$ cat src/rtl/fifo_spram_2bank.sv
// FIFO over two single-port RAM banks (even/odd entries) with a one-entry pending write buffer and a registered output stage.
// Latency: write to rd_valid is 2 cycles, or 3 when the write collides with a same-bank read and is parked in pending.
// Backpressure: wr_ready drops once FIFO_DEPTH slots are in use; rd_valid/rd_data hold while rd_ready is low.
module fifo_spram_2bank #(
    parameter int  DATA_WIDTH = 8,
    parameter int  FIFO_DEPTH = 16,
    parameter int  AF_LEVEL   = FIFO_DEPTH - 2,
    localparam int CNT_WIDTH  = $clog2(FIFO_DEPTH + 2)
) (
    input  logic                  clk,
    input  logic                  rst_n,
    input  logic                  flush,
    input  logic                  wr_valid,
    output logic                  wr_ready,
    input  logic [DATA_WIDTH-1:0] wr_data,
    output logic                  rd_valid,
    input  logic                  rd_ready,
    output logic [DATA_WIDTH-1:0] rd_data,
    output logic [CNT_WIDTH-1:0]  count,
    output logic                  almost_full
);
    localparam int AW         = $clog2(FIFO_DEPTH);
    localparam int BW         = AW - 1;
    localparam int BANK_DEPTH = FIFO_DEPTH / 2;

    // wr_ptr counts every accepted entry (pending one included); rd_ptr counts RAM reads issued.
    logic [AW:0]            wr_ptr;
    logic [AW:0]            rd_ptr;
    logic                   pend_vld;
    logic                   pend_bank;
    logic [BW-1:0]          pend_addr;
    logic [DATA_WIDTH-1:0]  pend_dat;
    logic                   rd_vld_q;
    logic                   rd_sel;
    logic [CNT_WIDTH-1:0]   count_q;

    logic [AW:0]            slots_used;
    logic [AW:0]            committed;
    logic [AW:0]            slots_nxt;
    logic                   full;
    logic                   act;
    logic                   wr_acc;
    logic                   rd_issue;
    logic                   wr_collide;
    logic                   wr_direct;
    logic                   rd_vld_nxt;
    logic                   rd_bank;
    logic                   wr_bank;
    logic [BW-1:0]          rd_addr;
    logic [BW-1:0]          wr_addr;
    logic [CNT_WIDTH-1:0]   count_nxt;

    // Occupancy, handshakes and per-cycle bank arbitration
    always_comb begin
        slots_used = wr_ptr - rd_ptr;
        committed  = slots_used - {{AW{1'b0}}, pend_vld};
        full       = (wr_ptr[AW] != rd_ptr[AW]) && (wr_ptr[AW-1:0] == rd_ptr[AW-1:0]);
        act        = rst_n && !flush;
        wr_acc     = wr_valid && !full;
        rd_bank    = rd_ptr[0];
        rd_addr    = rd_ptr[AW-1:1];
        wr_bank    = wr_ptr[0];
        wr_addr    = wr_ptr[AW-1:1];
        // A pending write owns its bank this cycle, so a read there must wait.
        rd_issue   = act && (committed != '0) && (!rd_vld_q || rd_ready)
                     && !(pend_vld && (pend_bank == rd_bank));
        // The pending entry always sits in the other bank from wr_ptr, so only a read can block a new write.
        wr_collide = rd_issue && (rd_bank == wr_bank);
        wr_direct  = act && wr_acc && !wr_collide;
        rd_vld_nxt = rd_issue || (rd_vld_q && !rd_ready);
        slots_nxt  = slots_used + {{AW{1'b0}}, wr_acc} - {{AW{1'b0}}, rd_issue};
        count_nxt  = CNT_WIDTH'(slots_nxt) + CNT_WIDTH'(rd_vld_nxt);
    end

    for (genvar b = 0; b < 2; b++) begin : g_bank
        localparam logic BSEL = (b == 1);
        logic [DATA_WIDTH-1:0] mem [BANK_DEPTH];
        logic [DATA_WIDTH-1:0] q;
        logic                  pend_hit;
        logic                  we;
        logic                  re;
        logic [BW-1:0]         wa;
        logic [DATA_WIDTH-1:0] wd;

        assign pend_hit = act && pend_vld && (pend_bank == BSEL);
        assign we       = pend_hit || (wr_direct && (wr_bank == BSEL));
        assign wa       = pend_hit ? pend_addr : wr_addr;
        assign wd       = pend_hit ? pend_dat : wr_data;
        assign re       = rd_issue && (rd_bank == BSEL);

        // Single port: one write or one read per cycle; q only changes on a read
        always_ff @(posedge clk) begin
            if (we) begin
                mem[wa] <= wd;
            end else if (re) begin
                q <= mem[rd_addr];
            end
        end
    end

    // Pointers, pending flag, output-stage valid/select and registered count
    always_ff @(posedge clk) begin
        if (!rst_n || flush) begin
            wr_ptr   <= '0;
            rd_ptr   <= '0;
            pend_vld <= 1'b0;
            rd_vld_q <= 1'b0;
            rd_sel   <= 1'b0;
            count_q  <= '0;
        end else begin
            if (wr_acc) begin
                wr_ptr <= wr_ptr + (AW+1)'(1);
            end
            if (rd_issue) begin
                rd_ptr <= rd_ptr + (AW+1)'(1);
                rd_sel <= rd_bank;
            end
            pend_vld <= wr_acc && wr_collide;
            rd_vld_q <= rd_vld_nxt;
            count_q  <= count_nxt;
        end
    end

    // Pending payload is qualified by pend_vld, so it carries no reset
    always_ff @(posedge clk) begin
        if (wr_acc && wr_collide) begin
            pend_dat  <= wr_data;
            pend_bank <= wr_bank;
            pend_addr <= wr_addr;
        end
    end

    assign wr_ready    = !full;
    assign rd_valid    = rd_vld_q;
    assign rd_data     = rd_vld_q ? (rd_sel ? g_bank[1].q : g_bank[0].q) : '0;
    assign count       = count_q;
    assign almost_full = (count_q >= CNT_WIDTH'(AF_LEVEL));

endmodule

$ cat config.mk
export PLATFORM = ihp-sg13g2
export DESIGN_NAME = fifo_spram_2bank
export DESIGN_NICKNAME = d
export VERILOG_FILES = /design/src/rtl/fifo_spram_2bank.sv
export SDC_FILE = /design/constraint.sdc
export NUM_CORES = 1
export LEC_CHECK = 0
export ABC_AREA = 1
export BUFFER_PORTS_ARGS = -buffer_cell sg13g2_buf_2
export CAP_MARGIN = 20
export CORE_MARGIN = 20
export CORE_UTILIZATION = 25
export CTS_CLUSTER_SIZE = 7
export DETAILED_ROUTE_END_ITERATION = 8
export PLACE_DENSITY_LB_ADDON = 0.1
export SLEW_MARGIN = 10
export SYNTH_ARGS = -nofsm -noshare
export SYNTH_HDL_FRONTEND = slang
export SYNTH_SLANG_ARGS = --single-unit
$ cat constraint.sdc
create_clock -name clk -period 2.6 [get_ports clk]
set_input_delay 0.39 -clock clk [delete_from_list [all_inputs] [get_ports clk]]
set_output_delay 0.39 -clock clk [all_outputs]
set_load 0.02 [all_outputs]
### After elaboration in Yosys (flattened, before gate mapping)

Memories as Yosys holds them, arrays and structs flattened. A register that Yosys moved wholly into a read port is not among the register bits.
Cells that the tools add are included.

* $lt $le $gt $ge: 1
* equality and inequality tests: 4
* bitwise logic cells: 5
* reductions and logical operators: 34
* $add $sub $neg: 7
* muxes and demuxes: 10

Operators with widths (number)
* 8-bit two-way mux: 4
* 1-bit logical AND: 19
* 5-bit by 1-bit adder with 5-bit output: 2
* 5-bit by 1-bit adder with 5-bit output (second input constant): 2
* 5-bit by 1-bit subtractor with 5-bit output: 2
* 1-bit logical NOT: 7
* 3-bit two-way mux: 2
* 5-bit by 4-bit greater-or-equal comparator with 1-bit output (second input constant): 1
* 1-bit logical OR: 5
* 1-bit inverter: 5
* 5-bit nonzero test: 1
* 5-bit subtractor: 1
* 4-bit equality test: 1
* 1-bit two-way mux: 4
* 2-bit AND reduction: 2
* 1-bit equality test: 2
* 1-bit != test: 1

* output and inout bits: 16
* RAM bits: 128
* memories kept: 2
* logic and storage cells: 72
* input bits: 13
* flip-flop bits (word level): 30

Memories
* g_bank[0].mem: words 8, bits a word 8, read ports 1, clocked after Yosys merged registers in 1, wr ports 1, RTL line 77 `logic [DATA_WIDTH-1:0] mem [BANK_DEPTH];`
* g_bank[1].mem: words 8, bits a word 8, read ports 1, clocked after Yosys merged registers in 1, wr ports 1, RTL line 77

### Longest topological paths before layout

Gate-level depths: netlist (run 1).

* word-level depth: 13
* gate-level depth with buffers: 15
* gate-level depth less buffers: 15

### Least setup slack after synthesis (run 1)

Ideal clock, no wire load.

* path kind: in2reg
* start: in rst_n
* end: mem g_bank[0].mem[1][0]
* setup slack: 0.925 ns
* path buffers: 5
* required time: 2.483 ns
* setup time: 0.117 ns
* arrival time: 1.558 ns
* stages on the path: 12
* cells stage by stage: nor2b_1 buf_2 nand3b_1 buf_1 buf_1 o21ai_1 buf_2 inv_1 nand3_1 buf_2 nand2_1 nand2_1

* cells in the longest elaborated chain, start to end: 11
* elaborated cells on any way between the ends: 16
* classes of those cells: mux: 4; reduce/logical: 12

RTL lines
* start: declaration: RTL line 11 `input logic rst_n,`
* 1-bit logical AND *: RTL line 58 `act = rst_n && !flush;`
* 1-bit logical AND (2 in a row): RTL line 65 `rd_issue = act && (committed != '0) && (!rd_vld_q || rd_ready)`
* 1-bit logical AND: RTL line 66 `&& !(pend_vld && (pend_bank == rd_bank));`
* 1-bit logical AND: RTL line 68 `wr_collide = rd_issue && (rd_bank == wr_bank);`
* 1-bit logical NOT: RTL line 69 `wr_direct = act && wr_acc && !wr_collide;`
* 1-bit logical AND: RTL line 69
* 1-bit logical AND: RTL line 86 `assign we = pend_hit || (wr_direct && (wr_bank == BSEL));`
* 1-bit logical OR: RTL line 86
* 1-bit two-way mux: RTL line 93 `if (we) begin`
* 1-bit two-way mux (not written as such): RTL line 94 `mem[wa] <= wd;`
* end: declaration: RTL line 77

Mark *: on every way between the ends. The rest lies on a longest branch, timed or not.

### Worst setup path after layout (run 1)

* start: reg wr_ptr[1]
* end: mem g_bank[1].mem[7][5]

* cells in the longest elaborated chain, start to end: 13
* elaborated cells on any way between the ends: 19
* classes of those cells: add/sub: 2; eq/ne: 1; mux: 3; reduce/logical: 13

RTL lines
* start: declaration: RTL line 27 `logic [AW:0] wr_ptr;`
* start signal: assignment: RTL line 112 `wr_ptr <= wr_ptr + (AW+1)'(1);`
* 5-bit subtractor: RTL line 55 `slots_used = wr_ptr - rd_ptr;`
* 5-bit by 1-bit subtractor with 5-bit output: RTL line 56 `committed = slots_used - {{AW{1'b0}}, pend_vld};`
* 5-bit nonzero test: RTL line 65
* 1-bit logical AND (2 in a row): RTL line 65
* 1-bit logical AND: RTL line 66
* 1-bit logical AND: RTL line 68
* 1-bit logical NOT: RTL line 69
* 1-bit logical AND: RTL line 69
* 1-bit logical AND: RTL line 86
* 1-bit logical OR: RTL line 86
* 1-bit two-way mux: RTL line 93
* 1-bit two-way mux (not written as such): RTL line 94
* end: declaration: RTL line 77

Parallel ways exist; a longest one is shown, timed or not.

==> impl_metrics.py, run 1 <==
metrics = {
    "timing": {
        "rsz0062_at_grt": "false",
        "clock_skew_ns": 0.00884,
        "holdWs_ns": 0.197,
        "maxSlewViolCount": 0,
        "fmax_ghz": 0.471,
        "drv_fanout": 1,
        "fin_ws_ns": 0.478,
        "slew_headroom_pct": 83.2,
        "finalSetupViolations": 0,
        "setup_tns_ns": 0,
        "period_share_pct": 81.6,
        "hold_viol": 0,
        "max_slew.worst_pin.slew_ns": 0.422,
        "fin_crit_ns": 2.12,
    },
    "die": {
        "core-area_mm2": 0.0650,
        "fp.dieW_um": 297,
        "dieArea_mm2": 0.0882,
        "rows": 67,
        "die_y_um": 297,
        "ios": 29,
        "initial_utilization_pct": 25.4,
        "taps": 0,
    },
    "placed_design": {
        "post-place-ws_ns": 0.406,
        "gp_congestion": 0.474,
        "port_buffers": 28,
        "dp_hpwl_um": 28500,
    },
    "global_routing": {
        "grt_pass1_vias": 7864,
        "grt_max_degree": 17,
        "gr-total-overflow": 0,
        "grt_usage_pct": 5.69,
        "grt_pass1_wl_um": 56400,
        "antenna_found_initial": 0,
    },
    "routing": {
        "avgRoutedWirePerCell_um": 26.5,
        "drtIter0Drc": 273,
        "via_per_inst": 5.32,
        "finalWirelength_um": 37700,
        "first_pass_iters": 4,
        "vias": 7548,
        "ant_nets": 0,
        "drc": 0,
    },
    "clock_tree": {
        "numCtsBuffers": 49,
        "clk_latency_ns": 0.38,
        "cts-root-buf": "buf_8",
        "cts.reportedPaths.clkPinSlew_ns": 0.03,
        "clk_path_buf_depth": 3,
        "ctsHoldBuffers": 0,
        "cts_tree": "done",
        "cts_sinks": 174,
        "cts_resized": 0,
        "cts_setup_buffers": 0,
        "cts_htree_levels": 5,
    },
    "synth": {
        "synth-seq-cells": 174,
        "ys_top_cells_by_area": "dfrbpq_1, nand2_1, a21oi_1",
        "synth_area_per_cell_um2": 14.3,
        "synthCells": 1154,
        "netlist.area_leader.share_pct": 51.6,
        "netlist_area_mm2": 0.0165,
        "synth_cell_type_count": 32,
        "synth_top_cell_by_area": "dfrbpq_1",
        "yosysWarningCount": 1,
        "seq_area_frac_synth_pct": 51.6,
    },
    "run_status": {
        "failed_checks": "fanout limit",
        "status": "complete, but fails checks",
    },
    "flow_run": {
        "maxCapViolCount": 0,
    },
    "worst_setup_path": {
        "crit_start": "wr_ptr[1]",
        "cp_max_fo": 8,
        "start_kind": "flip-flop",
        "rr_startpoint": "wr_ptr[1]",
        "crit_type": "reg2reg",
        "crit_required_ns": 2.86,
        "endpoint_kind": "flip-flop",
        "crit_arrival_ns": 2.38,
    },
    "power_and_ir_drop": {
        "power.leakage_nw": 2920,
        "p_per_area_mw_per_mm2": 368,
        "ir_worst_vdd_mv": 17.8,
    },
    "worst_hold_path": {
        "hp-class": "in2reg",
        "min_from": "wr_data[0]",
    },
    "cells_and_area": {
        "antennaDiodeCount": 0,
        "syn2layout_area_growth_pct": 18.0,
        "nNetsFinal": 1420,
        "fillers": 4437,
        "drive_gt1_share_pct": 8.60,
    },
}
==> metal layers <==
layer	routed length (um)	vias to the layer above	track usage, %
Metal3	18400	46	10.2
Metal5	0	-	0
Metal2	18900	3360	12.8
Metal1	-	4142	-
Metal4	346	0	0
==> power by group <==
| group | total, W | switching, W | internal [W] |
|---|---|---|---|
| sequential | 0.00400 | 0.0000738 | 0.00392 |
| clock | 0.00278 | 0.000932 | 0.00184 |
| combinational | 0.000393 | 0.000259 | 0.000134 |
==> per-stage QoR <==
stage	util, %	total power (W)	area [um^2]	instances
4_1_cts	30.0	0.00724	19500	1419
6_report	30.0	0.00717	19500	1419
5_1_grt	30.0	0.00743	19500	1419
3_5_place_dp	27.5	0.00443	17900	1356
2_1_floorplan	-	0.00428	17800	1327
3_3_place_gp	27.5	0.00443	17900	1356
==> cell usage after synthesis <==
master	n
o21ai_1	77
nor2b_2	1
inv_2	3
inv_4	2
nand3_1	33
inv_1	69
nor2_1	31
and2_1	1
a21oi_2	5
nand2_2	11
buf_8	3
dfrbpq_1	174
nor2_2	20
buf_16	1
xnor2_1	9
buf_4	1
xor2_1	3
buf_2	19
nand3b_1	1
nor2b_1	6
a21o_1	2
tiehi	1
mux2_1	1
a22oi_1	16
nor3_2	2
a21oi_1	106
buf_1	53
and3_1	16
nor3_1	10
nand4_1	1
nand2b_1	5
nand2_1	471
==> registers in the layout, indices dropped and copies added, names as in the netlist <==
signal      cells
g_bank.mem    128
g_bank.q       16
pend_dat        8
count           5
rd_ptr          5
wr_ptr          5
pend_addr       3
pend_bank       1
pend_vld        1
rd_sel          1
rd_valid        1
==> critical path, cell delays in order (launching register included) <==
cell      delay (ns)
dfrbpq_1        0.22
inv_4           0.06
nand2_2         0.04
nor2b_2         0.13
xor2_1          0.20
nor3_2          0.13
nand3_1         0.14
nand3_1         0.12
nand3_1         0.18
a21oi_2         0.20
nand3_1         0.41
nand2_1         0.10
nand2_1         0.07
==> worst paths after layout <==
| path | end | cells past startpoint | slack [ns] |
|---|---|---|---|
| hold / removal | pend_dat[0] | 3 | 0.20 |
| setup / recovery | g_bank[1].mem[7][5] | 12 | 0.48 |
| hold reg to reg | g_bank[1].mem[2][1] | 2 | 0.29 |
| setup reg to reg | g_bank[1].mem[7][5] | 12 | 0.48 |
==> cell families after synthesis <==
logic type	synth area share [%]
DFF	51.6
other	0.0439
xor gates and xnor gates	1.05
and+or+nand+nor	28.8
muxes	0.110
AOI/OAI and AO/OA	11.7
buffers and inverters	6.70
==> layout by cell type (no fill, tap or decap), types with 6 or more instances in the layout <==
cell	instances
nand2_1	471
buf_8	33
a21oi_1	106
a22oi_1	16
buf_1	77
nor2_2	20
nand3_1	33
nor2b_1	6
and3_1	16
buf_16	16
buf_2	29
tiehi	174
o21ai_1	77
nor2_1	31
xnor2_1	9
nand2_2	11
nor3_1	10
inv_1	83
dfrbpq_1	174
==> area by class of cell <==
| type | count | area, um^2 | share of cell area (%) |
|---|---|---|---|
| Inverter | 74 | 419 | 2.15 |
| Tie cell | 174 | 1260 | 6.48 |
| Timing Repair Buffer | 106 | 822 | 4.22 |
| Sequential cell | 174 | 8520 | 43.7 |
| Clock inverter | 14 | 76.2 | 0.391 |
| Multi-Input combinational cell | 828 | 6880 | 35.3 |
| Clock buffer | 49 | 1500 | 7.72 |
No activity file was read; power rests on OpenSTA's default activity.
==> run 2, diff against run 1 <==
- clock period: 2.6 -> 2 ns (I/O delays scaled with it)
==> run 2 against run 1 <==
The flow still finishes with violations (fanout limit). Fmax is 15% higher. Flip-flop and latch count stayed put. Clock power is 31% higher. Final area is 3.1% higher. Largest cell class unchanged. Highest routed layer unchanged. Power is 30% higher. Final cell count is 3.0% higher. Core utilization is 0.92 points higher. Combinational power is 28% higher.
==> impl_metrics.py, run 2 (synthesis results as in run 1) <==
metrics = {
    "cells_and_area": {
        "final_cell_mix": "nand2_1, tiehi, dfrbpq_1",
        "largest_register_ffs": 128,
        "fillers": 4456,
        "antennaDiodeCount": 0,
        "final_common_cell": "nand2_1",
        "syn2layout_area_growth_pct": 21.6,
        "nNetsFinal": 1463,
        "drive_gt1_share_pct": 11.8,
        "largestRegisters": "g_bank.mem: 128 flops, g_bank.q: 16 flops, pend_dat: 8 flops",
        "regMostFlops": "g_bank.mem",
        "multi_input_area_mm2": 0.00688,
        "layout.cells.non_filler": 1462,
        "register_area_mm2": 0.00853,
    },
    "timing": {
        "setup_tns_ns": 0,
        "slew_headroom_pct": 90.5,
        "fin_crit_ns": 1.84,
        "fmax_ghz": 0.544,
        "rsz0062_at_grt": "false",
        "clock_skew_ns": 0.00911,
        "maxSlewViolCount": 0,
        "hold_viol": 0,
        "period_share_pct": 91.9,
        "max_slew.worst_pin.slew_ns": 0.239,
        "finalSetupViolations": 0,
        "drv_fanout": 1,
    },
    "run_status": {
        "status": "complete, but fails checks",
        "failed_checks": "fanout limit",
    },
    "worst_setup_path": {
        "crit_type": "reg2reg",
        "crit_slowest_cell": "dfrbpq_1",
        "endpoint_kind": "flip-flop",
        "crit_required_ns": 2.26,
        "cp_common_cell": "buf_1",
        "reg2regPathDepth": 11,
        "crit_arrival_ns": 2.10,
        "start_kind": "flip-flop",
        "path_cells": "buf_1, buf_1, buf_1, buf_2, buf_2, buf_1, buf_2, a21oi_1, a22oi_1, a21oi_1, a21oi_1",
        "cp_max_fo": 8,
        "critPathMaxStageDelay_ns": 0.21,
    },
    "power_and_ir_drop": {
        "intPower_w": 0.00768,
        "power.leakage_nw": 2880,
        "combPwrFrac_pct": 5.4,
        "power_frac_seq_pct": 55.7,
        "ir_worst_vdd_mv": 6.41,
        "p_per_area_mw_per_mm2": 465,
        "pwr-share-clk_pct": 38.9,
        "switchingPower_w": 0.00165,
        "power.share.switching_pct": 17.7,
    },
    "routing": {
        "ant_nets": 0,
        "vias": 7641,
        "metal2_length_um": 19000,
        "dr_wl_metal4_um": 163,
        "first_pass_iters": 4,
        "drc": 0,
        "dr_wl_metal3_um": 18800,
        "via_per_inst": 5.23,
        "finalWirelength_um": 37900,
        "drtIter0Drc": 273,
        "avgRoutedWirePerCell_um": 25.9,
    },
    "placed_design": {
        "dp_hpwl_um": 28400,
        "gp_congestion": 0.473,
        "port_buffers": 28,
        "dp.cells": 1384,
    },
    "clock_tree": {
        "cts-root-buf": "buf_8",
        "cts.reportedPaths.clkPinSlew_ns": 0.03,
        "ctsHoldBuffers": 0,
        "clk_path_buf_depth": 3,
        "cts_htree_levels": 5,
        "cts_sinks": 174,
        "numCtsBuffers": 49,
        "clk_latency_ns": 0.38,
        "cts_tree": "done",
    },
    "die": {
        "ios": 29,
        "rows": 67,
        "taps": 0,
        "die_y_um": 297,
        "fp.dieW_um": 297,
        "initial_utilization_pct": 25.4,
        "dieArea_mm2": 0.0882,
        "core-area_mm2": 0.0650,
    },
    "global_routing": {
        "grt_pass1_vias": 8186,
        "grt_pass1_wl_um": 57100,
        "antenna_found_initial": 0,
        "gr-total-overflow": 0,
        "grt_usage_pct": 5.76,
        "grt_max_degree": 17,
    },
    "flow_run": {
        "maxCapViolCount": 0,
    },
    "worst_hold_path": {
        "worst_hold_path.num_cells": 3,
        "hp-class": "in2reg",
    },
}
run 2: worst max-delay path, delay by kind of cell, from the launching register on:
family                 cells  cell delay (ns)
AO/OA/AOI/OAI              4             0.38
buffers and inverters      7             1.13
flip-flops                 1             0.21
run 2: timing repair:
item                                    CTS  global route
setup buffers                             0            15
resized for setup                         0            10
endpoints found under the setup margin    0           135
run 2: cell type report:
cell class                 instances  share of cell area (%)
clock inverter                    14                   0.380
clock buffer                      49                    7.49
tie                              174                    6.29
sequential                       174                    42.5
multi-input combinational        828                    34.3
inverter                          74                    2.09
timing repair buffer             149                    7.02
run 2: worst paths after layout:
| check | endpoint | from | slack [ns] |
|---|---|---|---|
| worst max-delay path | g_bank[0].q[4] | rd_ptr[3] | 0.16 |
| worst min-delay path | pend_dat[4] | wr_data[4] | 0.10 |
| worst max register to register | g_bank[0].q[4] | rd_ptr[3] | 0.16 |
| worst min register to register | g_bank[1].mem[6][1] | g_bank[1].mem[6][1] | 0.29 |
run 2: stage by stage:
stage	cell area, um^2	worst slack (ns)	total power [W]	utilization (%)	hold WS (ns)
6_report	20100	0.162	0.00933	30.9	0.103
5_1_grt	20100	0.000511	0.00968	30.9	0.0665
4_1_cts	19800	0.0209	0.00943	30.4	0.0664
3_5_place_dp	18200	0.0192	0.00576	27.9	0.284
3_3_place_gp	18200	0.0412	0.00576	27.9	0.283
2_1_floorplan	17800	0.398	0.00556	-	0.269
run 2: layer usage:
metal,vias to the layer above,part of all wire (%),track usage (%)
Metal1,4227,-,-
Metal3,34,50,10.5
Metal4,0,0.43,0
Metal5,-,0,0
Metal2,3380,50,12.7
run 2: power groups by stage:
stage | combinational, W | clock (W) | sequential, W
global placement | 0.000508 | 0 | 0.00525
floorplan | 0.000349 | 0 | 0.00521
finish | 0.000505 | 0.00363 | 0.00520
detailed placement | 0.000510 | 0 | 0.00525
CTS | 0.000513 | 0.00371 | 0.00521
global route | 0.000593 | 0.00386 | 0.00522
==> run 3, diff against run 2 <==
- CORE_UTILIZATION: 25 -> 44
- RECOVER_POWER: unset -> 100
==> run 3 against run 2 <==
Flip-flop and latch count is the same. Worst hold slack gained 0.0074 ns. Via count grew 1.6%. Combinational power shrank 2%. Sequential share of layout area grew 0.15 points. Final cell count shrank 0.14%. The run still ends with fanout limit unresolved. Core utilization grew 24 points.
==> impl_metrics.py, run 3 (synthesis results as in run 1) <==
metrics = {
    "worst_setup_path": {
        "endpoint_kind": "flip-flop",
        "crit_cells": 16,
        "cp_max_fo": 8,
        "path_cells": "inv_2, nand2_2, a21oi_2, nor2_1, nor2_1, xnor2_1, nand3_1, nand3_1, nand3_1, buf_4, a21oi_2, nand2_1, nor2_1, buf_8, nand2_1, nand2_1",
        "start_kind": "flip-flop",
        "crit_type": "reg2reg",
        "reg2reg_slack_ns": 0.12,
        "crit_required_ns": 2.25,
        "crit_arrival_ns": 2.13,
        "rr_startpoint": "wr_ptr[0]",
        "crit_slowest_cell": "dfrbpq_1",
        "reg2regPathDepth": 16,
        "worst-path-buf-inv": 3,
        "cpLargestDelayFamily": "simple AND/OR/NAND/NOR gates",
        "critPathMaxStageDelay_ns": 0.23,
        "regToRegEndpoint": "g_bank[0].mem[2][3]",
    },
    "clock_tree": {
        "cts-root-buf": "buf_8",
        "cts_htree_levels": 5,
        "numCtsBuffers": 49,
        "clk_latency_ns": 0.37,
        "cts.reportedPaths.clkPinSlew_ns": 0.03,
        "cts_tree": "done",
        "cts_sinks": 174,
        "ctsHoldBuffers": 0,
        "clk_path_buf_depth": 3,
    },
    "timing": {
        "fmax_ghz": 0.532,
        "fin_crit_ns": 1.88,
        "clock_skew_ns": 0.00512,
        "slew_headroom_pct": 89.2,
        "finalSetupViolations": 0,
        "hold_viol": 0,
        "drv_fanout": 1,
        "period_share_pct": 93.9,
        "maxSlewViolCount": 0,
        "max_slew.worst_pin.slew_ns": 0.270,
        "holdWs_ns": 0.110,
    },
    "power_and_ir_drop": {
        "intPower_w": 0.00768,
        "combPwrFrac_pct": 5.3,
        "power.leakage_nw": 1120,
        "ir_worst_vdd_mv": 25.5,
        "pwr-share-clk_pct": 38.5,
        "p_per_area_mw_per_mm2": 463,
        "power_frac_seq_pct": 56.2,
        "power.share.switching_pct": 17.0,
        "switchingPower_w": 0.00158,
    },
    "worst_hold_path": {
        "min_from": "wr_data[0]",
        "timing.hold.worst_endpoint": "pend_dat[0]",
        "worst_hold_path.num_cells": 3,
        "hp-class": "in2reg",
    },
    "cells_and_area": {
        "regMostFlops": "g_bank.mem",
        "nNetsFinal": 1461,
        "largest_register_ffs": 128,
        "final_common_cell": "nand2_1",
        "fin_area_mm2": 0.0200,
        "antennaDiodeCount": 0,
        "drive_gt1_share_pct": 9.38,
        "register_area_mm2": 0.00853,
        "fillers": 2130,
        "multi_input_area_mm2": 0.00686,
        "largestRegisters": "g_bank.mem: 128 flops, g_bank.q: 16 flops, pend_dat: 8 flops",
        "syn2layout_area_growth_pct": 21.1,
        "final_cell_mix": "nand2_1, tiehi, dfrbpq_1",
    },
    "global_routing": {
        "grt_pass1_wl_um": 51400,
        "grt_pass1_vias": 7965,
        "grt_max_degree": 17,
        "grt_usage_pct": 8.12,
        "gr-total-overflow": 0,
        "antenna_found_initial": 0,
    },
    "die": {
        "core-area_mm2": 0.0366,
        "initial_utilization_pct": 45.2,
        "rows": 50,
        "dieArea_mm2": 0.0546,
        "ios": 29,
        "die_y_um": 234,
        "fp.dieW_um": 234,
        "taps": 0,
    },
    "routing": {
        "first_pass_iters": 4,
        "drtIter0Drc": 389,
        "via_per_inst": 5.32,
        "vias": 7761,
        "finalWirelength_um": 32800,
        "drc": 0,
        "ant_nets": 0,
        "avgRoutedWirePerCell_um": 22.5,
    },
    "flow_run": {
        "maxCapViolCount": 0,
    },
    "placed_design": {
        "gp_congestion": 0.486,
        "port_buffers": 28,
        "placed_area_mm2": 0.0182,
        "dp_hpwl_um": 24400,
    },
    "run_status": {
        "status": "complete, but fails checks",
        "failed_checks": "fanout limit",
    },
}
## run 3: changes by cell type in the layout (fill, tap and decap cells not counted), moves of 2 or more
cell,change
buf_1,+26
buf_2,-34
buf_4,+8
buf_8,-2
nand2_1,+2
nand2_2,-2
nor2_1,+3
nor2_2,-3
## run 3: layer usage
metal	up-vias	routed length, um	share of wire (%)	track usage (%)
Metal1	4227	-	-	-
Metal2	3420	16200	49	18.8
Metal3	114	15900	49	14.1
Metal4	0	696	2.1	0.0721
Metal5	-	0	0	0
## run 3: final cells by class
cell class	count	share of cell area [%]
clock buffers	49	7.52
clock inverters	14	0.381
inverters	74	2.09
multi-input cells	828	34.3
flip-flops and latches	174	42.6
tie cells	174	6.31
repair buffers	147	6.79
## run 3: worst max-delay path by stage
stage | from | endpoint | slack (ns)
2_1_floorplan | rd_ptr[1] | g_bank[0].mem[4][0] | 0.40
6_report | wr_ptr[0] | g_bank[0].mem[2][3] | 0.12
5_1_grt | wr_ptr[0] | g_bank[0].mem[2][7] | -0.01
3_3_place_gp | rd_ptr[2] | g_bank[0].mem[2][2] | 0.04
3_5_place_dp | rd_ptr[2] | g_bank[0].mem[2][4] | -0.04
4_1_cts | rd_ptr[2] | g_bank[0].mem[3][0] | 0.01
## run 3: through the flow
step	setup TNS (ns)	setup slack (ns)	instances	utilization (%)	total power (W)
floorplan	0	0.398	1327	-	0.00556
global placement	0	0.0376	1378	49.7	0.00572
global route	-0.0260	-0.0126	1460	54.7	0.00957
finish	0	0.121	1460	54.7	0.00926
detailed placement	-0.237	-0.0425	1378	49.7	0.00574
CTS	0	0.0121	1445	54.2	0.00930
## run 3: power groups by stage
stage	Combinational (W)	Clock (W)	Sequential, W
after global routing	0.000566	0.00378	0.00523
after global placement	0.000481	0	0.00524
final	0.000495	0.00356	0.00520
after detailed placement	0.000490	0	0.00525
after CTS	0.000495	0.00360	0.00521
after floorplan	0.000349	0	0.00521
## run 3: worst min-delay path: stages
cell	delay [ns]
buf_2	0.07
nand2_1	0.04
o21ai_1	0.04
## run 3: repair_timing
action                     4_1_cts  5_1_grt
pin swaps                        3       13
setup endpoints to repair       31      132
resized for setup                0        6
setup buffers                    4       15
